===== src/rtl/vga_scanout_ctrl_if.sv =====
// vga_scanout_ctrl_if: pixel-side bundle between the scan-out controller, its frame RAM and the VGA pins
// Ports (master = RAM/pin side, slave = controller):
//   pix_en, ColorIn, page_swap_req            -> controller
//   Address, Hsync, Vsync, ColorOut,
//   page_sel, frame_start                     <- controller
interface vga_scanout_ctrl_if #(
  parameter int ADDR_W = 16,
  parameter int COLOR_W = 8
);
  logic pix_en;
  logic [COLOR_W-1:0] ColorIn;
  logic page_swap_req;
  logic [ADDR_W-1:0] Address;
  logic Hsync;
  logic Vsync;
  logic [COLOR_W-1:0] ColorOut;
  logic page_sel;
  logic frame_start;
  modport master (
    output pix_en, ColorIn, page_swap_req,
    input Address, Hsync, Vsync, ColorOut, page_sel, frame_start
  );
  modport slave (
    input pix_en, ColorIn, page_swap_req,
    output Address, Hsync, Vsync, ColorOut, page_sel, frame_start
  );
endinterface


===== src/rtl/vga_scanout_ctrl.sv =====
// vga_scanout_ctrl: VGA timing counters, sync generation and scaled two-page framebuffer addressing
// Ports:
//   clk    system clock
//   reset  asynchronous, active-high
//   bus    vga_scanout_ctrl_if.slave (pix_en, ColorIn, page_swap_req in;
//          Address, Hsync, Vsync, ColorOut, page_sel, frame_start out)
// Optional feature: define VGA_BORDER_EN to paint the outermost visible ring with BORDER_COLOR.
module vga_scanout_ctrl #(
  parameter int H_VISIBLE = 640,
  parameter int H_FRONT = 16,
  parameter int H_SYNC = 96,
  parameter int H_BACK = 48,
  parameter int V_VISIBLE = 480,
  parameter int V_FRONT = 10,
  parameter int V_SYNC = 2,
  parameter int V_BACK = 33,
  parameter logic SYNC_ACTIVE = 1'b0,
  parameter int SCALE_SHIFT = 2,
  parameter int COL_W = 8,
  parameter int ROW_W = 7,
  parameter int ADDR_W = 16,
  parameter int COLOR_W = 8,
  parameter int PAGE0_BASE = 1000,
  parameter int PAGE1_BASE = 33768,
  parameter logic [COLOR_W-1:0] BLANK_COLOR = '0
`ifdef VGA_BORDER_EN
  , parameter logic [COLOR_W-1:0] BORDER_COLOR = 8'b00011100
`endif
) (
  input logic clk,
  input logic reset,
  vga_scanout_ctrl_if.slave bus
);
  localparam int H_TOTAL = H_VISIBLE + H_FRONT + H_SYNC + H_BACK;
  localparam int V_TOTAL = V_VISIBLE + V_FRONT + V_SYNC + V_BACK;
  // counters must be wide enough both for the timing range and for the scaled address slices
  localparam int HW = ($clog2(H_TOTAL) > SCALE_SHIFT + COL_W) ? $clog2(H_TOTAL) : SCALE_SHIFT + COL_W;
  localparam int VW = ($clog2(V_TOTAL) > SCALE_SHIFT + ROW_W) ? $clog2(V_TOTAL) : SCALE_SHIFT + ROW_W;
  localparam logic [HW-1:0] H_LAST = HW'(H_TOTAL - 1);
  localparam logic [HW-1:0] H_VIS = HW'(H_VISIBLE);
  localparam logic [HW-1:0] HS_ON = HW'(H_VISIBLE + H_FRONT);
  localparam logic [HW-1:0] HS_OFF = HW'(H_VISIBLE + H_FRONT + H_SYNC);
  localparam logic [VW-1:0] V_LAST = VW'(V_TOTAL - 1);
  localparam logic [VW-1:0] V_VIS = VW'(V_VISIBLE);
  localparam logic [VW-1:0] V_VIS_LAST = VW'(V_VISIBLE - 1);
  localparam logic [VW-1:0] VS_ON = VW'(V_VISIBLE + V_FRONT);
  localparam logic [VW-1:0] VS_OFF = VW'(V_VISIBLE + V_FRONT + V_SYNC);
  localparam logic [0:0] IDLE = 1'b0;
  localparam logic [0:0] PENDING = 1'b1;
  logic [HW-1:0] h;
  logic [VW-1:0] v;
  logic [0:0] state;
  logic h_end, v_end, flip;
  logic vis1, hs1, vs1;
  logic [COLOR_W-1:0] pix;
  assign h_end = h == H_LAST;
  assign v_end = v == V_LAST;
  // flip on the tick that leaves the last visible line, so the new page starts cleanly after blanking
  assign flip = bus.pix_en && h_end && v == V_VIS_LAST;
  assign bus.Address = (bus.page_sel ? ADDR_W'(PAGE1_BASE) : ADDR_W'(PAGE0_BASE))
                     + ADDR_W'({v[SCALE_SHIFT+:ROW_W], h[SCALE_SHIFT+:COL_W]});
  always_ff @(posedge clk or posedge reset)
    if (reset) begin
      h <= '0;
      v <= '0;
    end else if (bus.pix_en) begin
      h <= h_end ? '0 : h + HW'(1);
      if (h_end) v <= v_end ? '0 : v + VW'(1);
    end
  // a request arriving on the flip tick itself toggles at once; repeats while pending collapse
  always_ff @(posedge clk or posedge reset)
    if (reset) begin
      state <= IDLE;
      bus.page_sel <= 1'b0;
    end else if (flip && (state == PENDING || bus.page_swap_req)) begin
      state <= IDLE;
      bus.page_sel <= ~bus.page_sel;
    end else if (bus.page_swap_req) begin
      state <= PENDING;
    end
`ifdef VGA_BORDER_EN
  logic edge1;
  always_ff @(posedge clk or posedge reset)
    if (reset) edge1 <= 1'b0;
    else if (bus.pix_en) edge1 <= h == '0 || h == H_VIS - HW'(1) || v == '0 || v == V_VIS_LAST;
  assign pix = edge1 ? BORDER_COLOR : bus.ColorIn;
`else
  assign pix = bus.ColorIn;
`endif
  // stage 1 waits out the RAM read; stage 2 pairs the delayed flags with the returned colour
  always_ff @(posedge clk or posedge reset)
    if (reset) begin
      vis1 <= 1'b0;
      hs1 <= 1'b0;
      vs1 <= 1'b0;
      bus.Hsync <= ~SYNC_ACTIVE;
      bus.Vsync <= ~SYNC_ACTIVE;
      bus.ColorOut <= BLANK_COLOR;
    end else if (bus.pix_en) begin
      vis1 <= h < H_VIS && v < V_VIS;
      hs1 <= h >= HS_ON && h < HS_OFF;
      vs1 <= v >= VS_ON && v < VS_OFF;
      bus.Hsync <= hs1 ? SYNC_ACTIVE : ~SYNC_ACTIVE;
      bus.Vsync <= vs1 ? SYNC_ACTIVE : ~SYNC_ACTIVE;
      bus.ColorOut <= vis1 ? pix : BLANK_COLOR;
    end
  always_ff @(posedge clk or posedge reset)
    if (reset) bus.frame_start <= 1'b0;
    else bus.frame_start <= bus.pix_en && h_end && v_end;
endmodule


===== src/flat_wrapper.sv =====
// flat-port wrapper written by rule: the top's interface ports become plain ports
module vga_scanout_ctrl_flat 
#(
  parameter int H_VISIBLE = 640,
  parameter int H_FRONT = 16,
  parameter int H_SYNC = 96,
  parameter int H_BACK = 48,
  parameter int V_VISIBLE = 480,
  parameter int V_FRONT = 10,
  parameter int V_SYNC = 2,
  parameter int V_BACK = 33,
  parameter logic SYNC_ACTIVE = 1'b0,
  parameter int SCALE_SHIFT = 2,
  parameter int COL_W = 8,
  parameter int ROW_W = 7,
  parameter int ADDR_W = 16,
  parameter int COLOR_W = 8,
  parameter int PAGE0_BASE = 1000,
  parameter int PAGE1_BASE = 33768,
  parameter logic [COLOR_W-1:0] BLANK_COLOR = '0

)
  (clk, reset, bus_pix_en, bus_ColorIn, bus_page_swap_req, bus_Address, bus_Hsync, bus_Vsync, bus_ColorOut, bus_page_sel, bus_frame_start);
  vga_scanout_ctrl_if #(.ADDR_W(ADDR_W), .COLOR_W(COLOR_W)) bus_i ();
  input logic clk;
  input logic reset;
  input wire logic [$bits(bus_i.pix_en)-1:0] bus_pix_en;
  input wire logic [$bits(bus_i.ColorIn)-1:0] bus_ColorIn;
  input wire logic [$bits(bus_i.page_swap_req)-1:0] bus_page_swap_req;
  output wire logic [$bits(bus_i.Address)-1:0] bus_Address;
  output wire logic [$bits(bus_i.Hsync)-1:0] bus_Hsync;
  output wire logic [$bits(bus_i.Vsync)-1:0] bus_Vsync;
  output wire logic [$bits(bus_i.ColorOut)-1:0] bus_ColorOut;
  output wire logic [$bits(bus_i.page_sel)-1:0] bus_page_sel;
  output wire logic [$bits(bus_i.frame_start)-1:0] bus_frame_start;
  assign bus_i.pix_en = bus_pix_en;
  assign bus_i.ColorIn = bus_ColorIn;
  assign bus_i.page_swap_req = bus_page_swap_req;
  assign bus_Address = bus_i.Address;
  assign bus_Hsync = bus_i.Hsync;
  assign bus_Vsync = bus_i.Vsync;
  assign bus_ColorOut = bus_i.ColorOut;
  assign bus_page_sel = bus_i.page_sel;
  assign bus_frame_start = bus_i.frame_start;
  vga_scanout_ctrl #(.H_VISIBLE(H_VISIBLE), .H_FRONT(H_FRONT), .H_SYNC(H_SYNC), .H_BACK(H_BACK), .V_VISIBLE(V_VISIBLE), .V_FRONT(V_FRONT), .V_SYNC(V_SYNC), .V_BACK(V_BACK), .SYNC_ACTIVE(SYNC_ACTIVE), .SCALE_SHIFT(SCALE_SHIFT), .COL_W(COL_W), .ROW_W(ROW_W), .ADDR_W(ADDR_W), .COLOR_W(COLOR_W), .PAGE0_BASE(PAGE0_BASE), .PAGE1_BASE(PAGE1_BASE), .BLANK_COLOR(BLANK_COLOR)) u_core (.clk(clk), .reset(reset), .bus(bus_i));
endmodule

===== config.mk =====
export PLATFORM = asap7
export DESIGN_NAME = vga_scanout_ctrl_flat
export DESIGN_NICKNAME = d
export VERILOG_FILES = /design/src/rtl/vga_scanout_ctrl_if.sv /design/src/rtl/vga_scanout_ctrl.sv /design/src/flat_wrapper.sv
export SDC_FILE = /design/constraint.sdc
export NUM_CORES = 1
export LEC_CHECK = 0
export ABC_AREA = 1
export BUFFER_PORTS_ARGS = -buffer_cell BUFx2_ASAP7_75t_R
export CAP_MARGIN = 25
export CELL_PAD_IN_SITES_DETAIL_PLACEMENT = 1
export CELL_PAD_IN_SITES_GLOBAL_PLACEMENT = 1
export CORE_ASPECT_RATIO = 0.9
export CORE_MARGIN = 1
export CORE_UTILIZATION = 46
export CORNER = WC
export DETAILED_ROUTE_END_ITERATION = 8
export PLACE_DENSITY = 0.9
export SETUP_SLACK_MARGIN = 40.0
export SLEW_MARGIN = 20
export SYNTH_ARGS = -nofsm -noshare
export SYNTH_HDL_FRONTEND = slang
export SYNTH_SLANG_ARGS = --single-unit

===== constraint.sdc =====
# times in ps, capacitances in fF
create_clock -name clk -period 460 [get_ports clk]
set_input_delay 69 -clock clk [delete_from_list [all_inputs] [get_ports clk]]
set_output_delay 69 -clock clk [all_outputs]
set_load 1 [all_outputs]

## Yosys cells after proc, flatten, opt, wreduce, memory -nomap -nowiden

Index checks and enable logic that the tools add are counted.

- Output and inout bits: 28
- Word-level logic and storage cells: 42
- Bits of input ports: 12
- Bits in registers: 36

- Bitwise gates (word level): 1
- Add/sub/neg operators: 3
- Reductions and logical operators: 10
- Order comparisons: 6
- Eq/ne operators: 3
- Multiplexer cells: 8

Operators with widths:

| operator | count |
|---|---|
| $add 10x1->10 const B | 2 |
| $eq 10x10->1 const B | 2 |
| $lt 10x10->1 const B | 2 |
| $lt 10x9->1 const B | 2 |
| $mux 10 | 2 |
| $add 16x15->16 | 1 |
| $mux 16 | 1 |
| $eq 10x9->1 const B | 1 |
| $ge 10x10->1 const B | 1 |
| $ge 10x9->1 const B | 1 |
| $mux 8 | 1 |
| $logic_and 1x1->1 | 7 |
| $mux 1 | 4 |
| $reduce_and 2->1 | 1 |
| $reduce_bool 2->1 | 1 |
| $logic_or 1x1->1 | 1 |
| $not 1->1 | 1 |

## Logic depth before layout (Yosys ltp)

Gate-level depths: netlist of run 1.

- Depth after elaboration: 5
- Mapped depth: 8
- Gate-level depth less buffers: 8

## Worst setup path before layout of run 1

OpenSTA, ideal clock, no wires.

- Path kind: register to output
- Start point: register u_core.h[5]
- End point: output port bus_Address[12]
- Required time: 391.0 ps
- Buffers on the path: 0
- Stages on the path, launching flop included: 7
- Setup slack: 60.6 ps
- Data arrival time: 330.4 ps
- Cell sequence: DFFASRHQNx1 INVx2 NAND2x1 AND2x4 AOI21x1 AND2x2 XOR2x2

- Cells in the longest elaborated chain, start to end: 1

Ends and longest elaborated chain:

| element | line | source |
|---|---|---|
| start: declaration | vga_scanout_ctrl.sv:50 | `logic [HW-1:0] h;` |
| start signal: assignment | vga_scanout_ctrl.sv:67 | `h <= h_end ? '0 : h + HW'(1);` |
| $add 16x15->16 | vga_scanout_ctrl.sv:61 | `+ ADDR_W'({v[SCALE_SHIFT+:ROW_W], h[SCALE_SHIFT+:COL_W]});` |
| end: declaration | flat_wrapper.sv:30 | `output wire logic [$bits(bus_i.Address)-1:0] bus_Address;` |

No other way between the ends.

## Worst setup path after layout of run 1

- Start point: register u_core.h[6]
- End point: output port bus_Address[12]

The elaborated chain is that of the path after synthesis.

==> results of run 1 <==
## critical path: cells and delay by family (launching register included)
family / cells / cell delay [ps]
flip-flops: 1 / 107
buffers and inverters: 2 / 59
AO/OA/AOI/OAI: 1 / 38
XOR/XNOR: 1 / 42
AND/OR/NAND/NOR: 3 / 104
## sequential cells by signal (all words and copies together), names as in the netlist
register	cells
u_core.h	10
u_core.bus.Hsync	1
u_core.vis1	1
u_core.bus.Vsync	1
u_core.vs1	1
u_core.bus.page_sel	1
u_core.v	10
u_core.hs1	1
u_core.state	1
u_core.bus.frame_start	1
u_core.bus.ColorOut	8
## cell type report
| class | instances | share of cell area [%] |
|---|---|---|
| tap | 58 | 3.96 |
| sequential | 36 | 32.0 |
| clock inverter | 1 | 0.239 |
| clock buffer | 7 | 1.81 |
| tie | 36 | 3.69 |
| multi-input combinational | 150 | 40.5 |
| inverter | 44 | 4.89 |
| timing repair buffer | 73 | 13.0 |
## report_power, final
group          internal [mW]  switching [mW]
Sequential            0.0698         0.00851
Combinational         0.0562          0.0544
Clock                 0.0242          0.0269
Total                  0.150          0.0899
## cells in the mapped netlist, types with 5 or more instances
master / instances
DFFASRHQNx1: 36
NOR2x1: 21
NAND2x1: 24
OAI21x1: 9
AND2x2: 9
INVx1: 39
AND3x1: 12
AO21x1: 5
NOR3x1: 6
AOI21x1: 7
BUFx2: 6
XOR2x2: 15
AO22x1: 8
## timing repair
action	4_1_cts	5_1_grt
setup buffers	10	10
cloned	0	1
gates resized for setup	8	15
pin swaps	8	4
setup endpoints to repair	11	22
endpoints found under the hold margin	0	5
hold buffers	0	5
## cell families after synthesis
family,after synthesis,synth area share [%]
flops,36,40.9
other cells,1,0.131
buf+inv,54,8.57
compound gates,37,12.8
simple gates,96,29.9
xor+xnor,16,7.69
## stage by stage
step / cells / total power, mW / utilization [%] / hold slack, ps / cell area [µm²]
3_3_place_gp: 371 / 0.169 / 56.3 / 84.5 / 39.2
2_1_floorplan: 275 / 0.149 / - / 78.4 / 34.9
6_report: 405 / 0.241 / 61.2 / 7.68 / 42.7
4_1_cts: 389 / 0.229 / 58.8 / 2.83 / 41.0
5_1_grt: 405 / 0.249 / 61.2 / 1.57 / 42.7
3_5_place_dp: 371 / 0.171 / 56.3 / 87.1 / 39.2
## routing by layer
metal  share of wire, %  track usage (%)
M2                   36             17.2
M3                   51             16.8
M4                  8.6             2.91
M5                  3.4             2.20
M6                    0                0
M7                    0                0
## how the worst max path moves through the flow
stage | to | slack, ps | cells after the start
floorplan | bus_Address[12] | 61 | 6
global placement | bus_Address[12] | 42 | 7
detailed placement | bus_Address[12] | 30 | 7
CTS | bus_Address[12] | -37 | 7
global route | bus_Address[12] | -62 | 7
finish | bus_Address[12] | -44 | 7
==> parameters.txt, run 1 <==
Parameter                              Value

Detailed routing
  Post-route antenna net violation count    0
  Number of design rule violations left after detail routing    0
  Number of DRC markers in iteration 0    45
  Routed M3 length    roughly 410 µm
  Vias per std cell    6.27
  Wire length per cell    1.99 µm
  Detailed-route via count    2541
  Total routed wire length on the M2 layer    293 µm
  WL M4    69 µm
  Final routed wirelength across all metal layers    805 µm
  Number of iterations in the first detailed-routing pass    3

STA
  Period Utilization, post-route    110%
  Slew margin rel.    39.3%
  Final setup skew    9.47 ps
  Unrepaired setup endpoints after global routing    yes
  Fmax    1.99 GHz
  Least-Margin Pin Slew    194 ps
  Max-slew violation count    0
  Final WS setup    -43.7 ps
  Final hold violations    0
  Final setup fails    10
  Final TNS setup    -312 ps
  Shortest period the worst path allows    504 ps

Yosys
  Yosys warning count    1
  Sequential cell area fraction in the yosys report    between 40% and 50%
  Cells after Synth    240
  Yosys cell types    33
  Post-synth ARST share    100%
  Top cell type's share of synthesized area    40.9%
  Post-synth top area cell    DFFASRHQNx1
  Synth Flop Type    DFFASRHQNx1
  Number of storage elements in the synthesis netlist    36
  Synth Cell Area    33.4 µm²
  Mean cell area of the mapped netlist    0.139 µm²
  Ranking of synthesized cells by area    DFFASRHQNx1 (41%), XOR2x2 (7.2%), NAND2x1 (6.3%), NOR2x1 (5.5%), INVx1 (5.1%)

Worst hold path
  Type of the most critical hold path    in2reg
  Start point of the worst min-delay path    bus_ColorIn[2]
  Worst min-delay path endpoint    u_core.bus.ColorOut[2]
  Count of cells along the worst hold path    2

Worst setup path
  Critical Path Fanout Max    5
  Startpoint of the worst setup timing path    u_core.h[6]
  Reg2Reg Setup Slack    50 ps
  Kind of start point of the critical path    register
  Depth of the worst register-to-register path    7
  Data required, critical path    391 ps
  Type of the setup path with the least slack    reg2out
  Cell occurring most often along the worst timing path    AND2x4
  Delay contributed by the slowest stage of the critical path    107 ps
  Worst flop-to-flop path endpoint    u_core.v[8]
  Slowest cell on the critical path    DFFASRHQNx1
  CP Data Arrival Time    435 ps
  R2r startpoint    u_core.h[5]
  CP Cell Sequence    INVx1, NAND2x1, AND2x4, AOI21x1, AND2x4, XOR2x2, BUFx3
  Worst setup EP type    primary output

Clocking
  Later-pin clock latency in the skew report    84 ps
  Number of buffers on the longest clock path    2
  Clock root cell    BUFx2
  Number of H-tree branching levels    2
  TritonCTS Sinks    36
  Clock transition at the registers of the reported paths    59 ps
  CTS tree    built
  Inserted Clock Buffers    5

Power and ir drop
  Peak ir drop on the vdd network    approximately 0.0017 V
  Leakage    469 nW
  Total power divided by cell area    about 5600 nW/µm²

Status
  Violated checks    setup timing
  Outcome    complete, but fails checks

Global routing
  Global-route usage over all layers    8.05%
  Via count of the first global-routing pass    2300
  Maximum number of pins on one net before global-route repair    29
  Global-route wire length before repair    1.11 mm
  Grt ovf    0

Layout
  P&R area growth vs syn    27.9%
  Footprint of the flip-flops and latches    13.6 µm²
  Net count of the finished layout    about 360
  Antenna Cells    0
  Fraction of layout cells with a size suffix above 1    between 30 and 40%
  Most frequent cells in the layout    BUFx2 (67), DFFASRHQNx1 (36), TIEHIx1 (36)
  Most common cell after layout, fill and taps aside    BUFx2
  Footprint of the multi-input gates    roughly 17 µm²
  Filler Cells Inserted    between 500 and 600

Floorplanning
  DIE AREA    ~110 µm²
  Number of rows in the core area    29
  X dimension of the die    between 10 and 15 µm
  Starting density of the core    47.8%
  Number of ports placed on the die boundary    40
  Die Height    around 10 µm
  Core Footprint    ~70 µm²

Placed design
  HPWL after DPL    527 µm
  Worst Setup Slack post-DPL    29.7 ps
  Final weighted congestion of routability-driven global placement    approximately 0.56
  Port Buf Inserts    39

Job
  MaxCap Viol Count    0
Power figures use the tool's default switching activity.
==> inputs of run 2 (changes only) <==
--- a/config.mk
+++ b/config.mk
@@ -6,16 +6,17 @@
 export NUM_CORES = 1
 export LEC_CHECK = 0
 export ABC_AREA = 1
+export ABC_CLOCK_PERIOD_IN_PS = 460
 export BUFFER_PORTS_ARGS = -buffer_cell BUFx2_ASAP7_75t_R
 export CAP_MARGIN = 25
-export CELL_PAD_IN_SITES_DETAIL_PLACEMENT = 1
-export CELL_PAD_IN_SITES_GLOBAL_PLACEMENT = 1
+export CELL_PAD_IN_SITES_DETAIL_PLACEMENT = 2
+export CELL_PAD_IN_SITES_GLOBAL_PLACEMENT = 2
 export CORE_ASPECT_RATIO = 0.9
-export CORE_MARGIN = 1
-export CORE_UTILIZATION = 46
+export CORE_MARGIN = 1.5
+export CORE_UTILIZATION = 38
 export CORNER = WC
 export DETAILED_ROUTE_END_ITERATION = 8
-export PLACE_DENSITY = 0.9
+export PLACE_DENSITY = 0.89
 export SETUP_SLACK_MARGIN = 40.0
 export SLEW_MARGIN = 20
 export SYNTH_ARGS = -nofsm -noshare
==> parameters.txt, run 2 (same netlist as run 1, synthesis figures left out) <==
Parameter                              Value

Status
  Outcome    complete, but fails checks
  Violated checks    setup timing

Clocking
  Inserted Clock Buffers    5
  TritonCTS Sinks    36
  Clock transition at the registers of the reported paths    59 ps
  Clock root cell    BUFx2
  Later-pin clock latency in the skew report    approximately 83 ps
  CTS tree    built
  Number of H-tree branching levels    2
  Number of buffers on the longest clock path    2

Global routing
  Via count of the first global-routing pass    2428
  Maximum number of pins on one net before global-route repair    27
  Global-route wire length before repair    1.28 mm
  Global-route usage over all layers    6.68%
  Grt ovf    0

Layout
  Registers with the highest flip-flop counts    u_core.h x10, u_core.v x10, u_core.bus.ColorOut x8
  P&R area growth vs syn    30.7%
  Most common cell after layout, fill and taps aside    BUFx2
  Fraction of layout cells with a size suffix above 1    roughly two fifths
  Final design instance area without fill    43.6 µm²
  Net count of the finished layout    365
  Antenna Cells    0
  Non-Filler Instances    418
  Most frequent cells in the layout    BUFx2 (70), DFFASRHQNx1 (36), TIEHIx1 (36)

Worst hold path
  Start point of the worst min-delay path    bus_page_swap_req
  Worst min-delay path endpoint    u_core.state
  Count of cells along the worst hold path    2
  Type of the most critical hold path    in2reg

Floorplanning
  Number of ports placed on the die boundary    40
  Starting density of the core    39.3%
  DIE AREA    153 µm²
  Die Height    11.9 µm
  Core Footprint    84.9 µm²
  X dimension of the die    12.9 µm
  Number of rows in the core area    32

Detailed routing
  Post-route antenna net violation count    0
  Vias per std cell    6.11
  Number of DRC markers in iteration 0    64
  Final routed wirelength across all metal layers    923 µm
  Wire length per cell    2.21 µm
  Detailed-route via count    2554
  Number of design rule violations left after detail routing    0
  Number of iterations in the first detailed-routing pass    3

STA
  Final setup fails    12
  Period Utilization, post-route    108%
  Worst hold slack across all endpoints    approximately 15 ps
  Least-Margin Pin Slew    about 180 ps
  Fmax    2.02 GHz
  Final WS setup    -35.2 ps
  Final setup skew    approximately 8.4 ps
  Shortest period the worst path allows    495 ps
  Max-slew violation count    0
  Final hold violations    0
  Unrepaired setup endpoints after global routing    yes
  Final TNS setup    -273 ps
  Slew margin rel.    44.2%

Placed design
  Number of placed instances with taps included    approximately 380
  Instance area after placement    39.4 µm²
  Final weighted congestion of routability-driven global placement    0.555
  Port Buf Inserts    39
  HPWL after DPL    586 µm

Worst setup path
  Type of the setup path with the least slack    reg2out
  Crit path buf inv count    2
  Kind of start point of the critical path    register
  Reg2Reg Setup Slack    around 28 ps
  Critical Path Fanout Max    4
  R2r startpoint    u_core.h[5]
  Delay contributed by the slowest stage of the critical path    ~110 ps
  Data required, critical path    391 ps
  Worst flop-to-flop path endpoint    u_core.v[3]
  Cell occurring most often along the worst timing path    AND2x4
  Slowest cell on the critical path    DFFASRHQNx1
  Depth of the worst register-to-register path    9
  CP Cell Sequence    INVx2, NAND2x2, AND2x4, AOI21x1, AND2x4, XOR2x2, BUFx3
  CP Data Arrival Time    about 430 ps
  Family with the most delay on the worst path    flip-flops
  Worst setup EP type    primary output

Power and ir drop
  Peak ir drop on the vdd network    0.00144 V
  Power, Total    roughly 230 µW
  Leakage    488 nW
  Total power divided by cell area    around 5400 nW/µm²

Job
  MaxCap Viol Count    0
run 2: cell count changes in the layout (fill, tap and decap cells not counted), moves of 2 or more:
| cell | previous run | this run |
|---|---|---|
| BUFx3 | 10 | 13 |
| BUFx2 | 67 | 70 |
| AND3x2 | 5 | 3 |
| AND3x4 | 0 | 2 |
run 2: how the worst max path moves through the flow:
stage,startpoint,end,slack [ps],depth (start not counted)
2_1_floorplan,u_core.h[5],bus_Address[12],61,6
3_3_place_gp,u_core.h[6],bus_Address[12],40,7
3_5_place_dp,u_core.h[6],bus_Address[12],28,7
4_1_cts,u_core.h[5],bus_Address[12],-35,7
5_1_grt,u_core.h[5],bus_Address[12],-53,7
6_report,u_core.h[5],bus_Address[12],-35,7
run 2: where the power goes:
part	switching, mW	internal, mW
clock	0.0270	0.0175
combinational	0.0562	0.0547
sequential	0.00851	0.0698
total	0.0917	0.142
run 2: final cells by class:
type	instances	area, µm²
Tie cell	36	1.57
Tap cell	64	1.87
Timing Repair Buffer	80	6.17
Inverter	44	2.10
Clock buffer	6	0.569
Fill cell	576	41.3
Multi-Input combinational cell	150	17.5
Sequential cell	36	13.6
Clock inverter	2	0.160
run 2: what timing repair did:
item / CTS / global route
hold endpoints to repair: 0 / 8
setup buffers: 11 / 14
pin swaps: 15 / 9
gates cloned: 0 / 1
resized for setup: 12 / 14
endpoints found under the setup margin: 11 / 22
hold buffers: 0 / 8
run 2: metrics by stage:
| step | util [%] | setup slack (ps) |
|---|---|---|
| global placement | 46.3 | 40.3 |
| floorplan | - | 60.6 |
| CTS | 48.4 | -34.8 |
| global route | 51.4 | -52.9 |
| detailed placement | 46.3 | 27.9 |
| finish | 51.4 | -35.2 |
run 2: per-layer routing:
metal	GRT usage [%]	wire (µm)	share of wire, %
M2	14.3	356	39
M3	14.3	484	52
M4	2.05	53	5.7
M5	1.64	29	3.1
M6	0	0	0
M7	0	0	0
==> inputs of run 3 (changes only) <==
--- a/config.mk
+++ b/config.mk
@@ -16,7 +16,7 @@
 export CORE_UTILIZATION = 38
 export CORNER = WC
 export DETAILED_ROUTE_END_ITERATION = 8
-export PLACE_DENSITY = 0.89
+export PLACE_DENSITY_LB_ADDON = 0.1
 export SETUP_SLACK_MARGIN = 40.0
 export SLEW_MARGIN = 20
 export SYNTH_ARGS = -nofsm -noshare
==> parameters.txt, run 3 (same netlist as run 1, synthesis figures left out) <==
Parameter                              Value

Status
  Outcome    complete, but fails checks
  Violated checks    setup timing

Placed design
  HPWL after DPL    roughly 580 µm
  Instance area after placement    a little under 40 µm²
  Final weighted congestion of routability-driven global placement    0.531
  Port Buf Inserts    39

Clocking
  Later-pin clock latency in the skew report    80 ps
  TritonCTS Sinks    36
  Clock root cell    BUFx2
  Clock transition at the registers of the reported paths    57 ps
  CTS tree    built
  Inserted Clock Buffers    5
  Number of buffers on the longest clock path    2
  Number of H-tree branching levels    2

STA
  Final hold violations    0
  Final WS setup    -21.9 ps
  Fmax    ~2.1 GHz
  Least-Margin Pin Slew    195 ps
  Period Utilization, post-route    105%
  Unrepaired setup endpoints after global routing    yes
  Shortest period the worst path allows    approximately 480 ps
  Max-slew violation count    0
  Slew margin rel.    roughly two fifths
  Final setup skew    approximately 8.3 ps
  Final setup fails    8

Power and ir drop
  Total internal power    149 µW
  Clk pwr share    21.4%
  Switching portion of total power    37.0%
  Peak ir drop on the vdd network    0.00152 V
  Total power divided by cell area    5570 nW/µm²
  Leakage    468 nW
  Share of total power in combinational logic    45.6%
  P_sw    87.7 µW
  Sequential share of power    33.0%

Worst setup path
  Critical Path Fanout Max    4
  Delay contributed by the slowest stage of the critical path    111 ps
  Reg2Reg Setup Slack    57 ps
  Depth of the worst register-to-register path    6
  CP Data Arrival Time    413 ps
  Startpoint of the worst setup timing path    u_core.h[5]
  Worst setup EP type    primary output
  Timing endpoint of the critical path    bus_Address[15]
  R2r startpoint    u_core.h[5]
  Data required, critical path    391 ps
  Type of the setup path with the least slack    reg2out
  Kind of start point of the critical path    register
  Slowest cell on the critical path    DFFASRHQNx1
  CP Cell Sequence    INVx2, NAND2x2, AND2x4, AOI21x1, AND2x2, XOR2x2, BUFx3
  Worst flop-to-flop path endpoint    u_core.v[9]

Floorplanning
  Number of rows in the core area    32
  DIE AREA    153 µm²
  Number of ports placed on the die boundary    40
  Die Height    11.9 µm
  Core Footprint    84.9 µm²
  X dimension of the die    12.9 µm
  Starting density of the core    approximately two fifths

Layout
  Final core utilization    50.0%
  Registers with the highest flip-flop counts    u_core.h x10, u_core.v x10, u_core.bus.ColorOut x8
  Footprint of the flip-flops and latches    roughly 14 µm²
  Fraction of layout cells with a size suffix above 1    approximately two fifths
  Filler Cells Inserted    592
  Antenna Cells    0
  Most common cell after layout, fill and taps aside    BUFx2
  Final design instance area without fill    roughly 42 µm²
  Footprint of the multi-input gates    17.1 µm²
  P&R area growth vs syn    27.4%
  Net count of the finished layout    353
  Most frequent cells in the layout    BUFx2 (61), DFFASRHQNx1 (36), TIEHIx1 (36)

Detailed routing
  Total routed wire length on the M2 layer    322 µm
  Number of design rule violations left after detail routing    0
  Routed M3 length    364 µm
  Number of DRC markers in iteration 0    51
  Wire length per cell    approximately 1.8 µm
  Detailed-route via count    2398
  Number of iterations in the first detailed-routing pass    2
  Post-route antenna net violation count    0
  Vias per std cell    5.91
  WL M4    43 µm
  Final routed wirelength across all metal layers    between 700 and 800 µm

Global routing
  Maximum number of pins on one net before global-route repair    29
  Grt ovf    0
  Global-route usage over all layers    under 10%
  Via count of the first global-routing pass    2384
  Global-route wire length before repair    1.20 mm

Worst hold path
  Type of the most critical hold path    in2reg

Job
  MaxCap Viol Count    0
==> run 3: worst min path at each step <==
stage	startpoint	endpoint	depth (start not counted)
5_1_grt	bus_ColorIn[3]	u_core.bus.ColorOut[3]	2
6_report	bus_ColorIn[2]	u_core.bus.ColorOut[2]	2
3_3_place_gp	u_core.vis1	u_core.vis1	1
3_5_place_dp	u_core.vis1	u_core.vis1	1
2_1_floorplan	bus_ColorIn[0]	u_core.bus.ColorOut[0]	1
4_1_cts	bus_ColorIn[1]	u_core.bus.ColorOut[1]	2
==> run 3: area by class of cell <==
cell class,instances,area share (%)
sequential,36,32.1
tie,36,3.71
clock inverter,1,0.240
clock buffer,7,1.82
timing repair buffer,69,12.6
tap,64,4.39
multi-input combinational,149,40.2
inverter,44,4.98
==> run 3: power groups by stage <==
stage	logic [mW]	registers, mW	clock network, mW
after CTS	0.0994	0.0782	0.0517
after detailed placement	0.0908	0.0811	0
after floorplan	0.0658	0.0827	0
final	0.108	0.0782	0.0506
after global placement	0.0900	0.0808	0
after global routing	0.114	0.0790	0.0542
==> run 3: through the flow <==
| step | hold slack (ps) | power [mW] | TNS [ps] | worst slack [ps] | cells |
|---|---|---|---|---|---|
| 2_1_floorplan | 78.4 | 0.149 | 0 | 60.6 | 275 |
| 3_3_place_gp | 84.7 | 0.171 | 0 | 41.5 | 378 |
| 3_5_place_dp | 85.6 | 0.172 | 0 | 33.0 | 378 |
| 4_1_cts | 5.21 | 0.229 | -129 | -26.0 | 396 |
| 5_1_grt | 1.87 | 0.248 | -317 | -42.1 | 406 |
| 6_report | 9.10 | 0.237 | -118 | -21.9 | 406 |
==> run 3: repair_timing <==
item	4_1_cts	5_1_grt
gates resized for setup	10	17
setup endpoints to repair	11	14
setup buffers	10	7
hold buffers	0	3
endpoints found under the hold margin	0	3
pin swaps	5	4
==> run 3: routing by layer <==
metal	share of wire [%]	global-route usage (%)
M4	5.7	1.82
M3	48	12.5
M5	2.7	1.42
M6	0	0
M7	0	0
M2	43	14.4
==> run 3: worst max-delay path: cells and delay by family, from the launching register on <==
| family | cells | cell delay (ps) |
|---|---|---|
| buffers and inverters | 2 | 54 |
| AOI/OAI and AO/OA | 1 | 32 |
| and+or+nand+nor | 3 | 93 |
| DFF | 1 | 111 |
| xor gates and xnor gates | 1 | 41 |
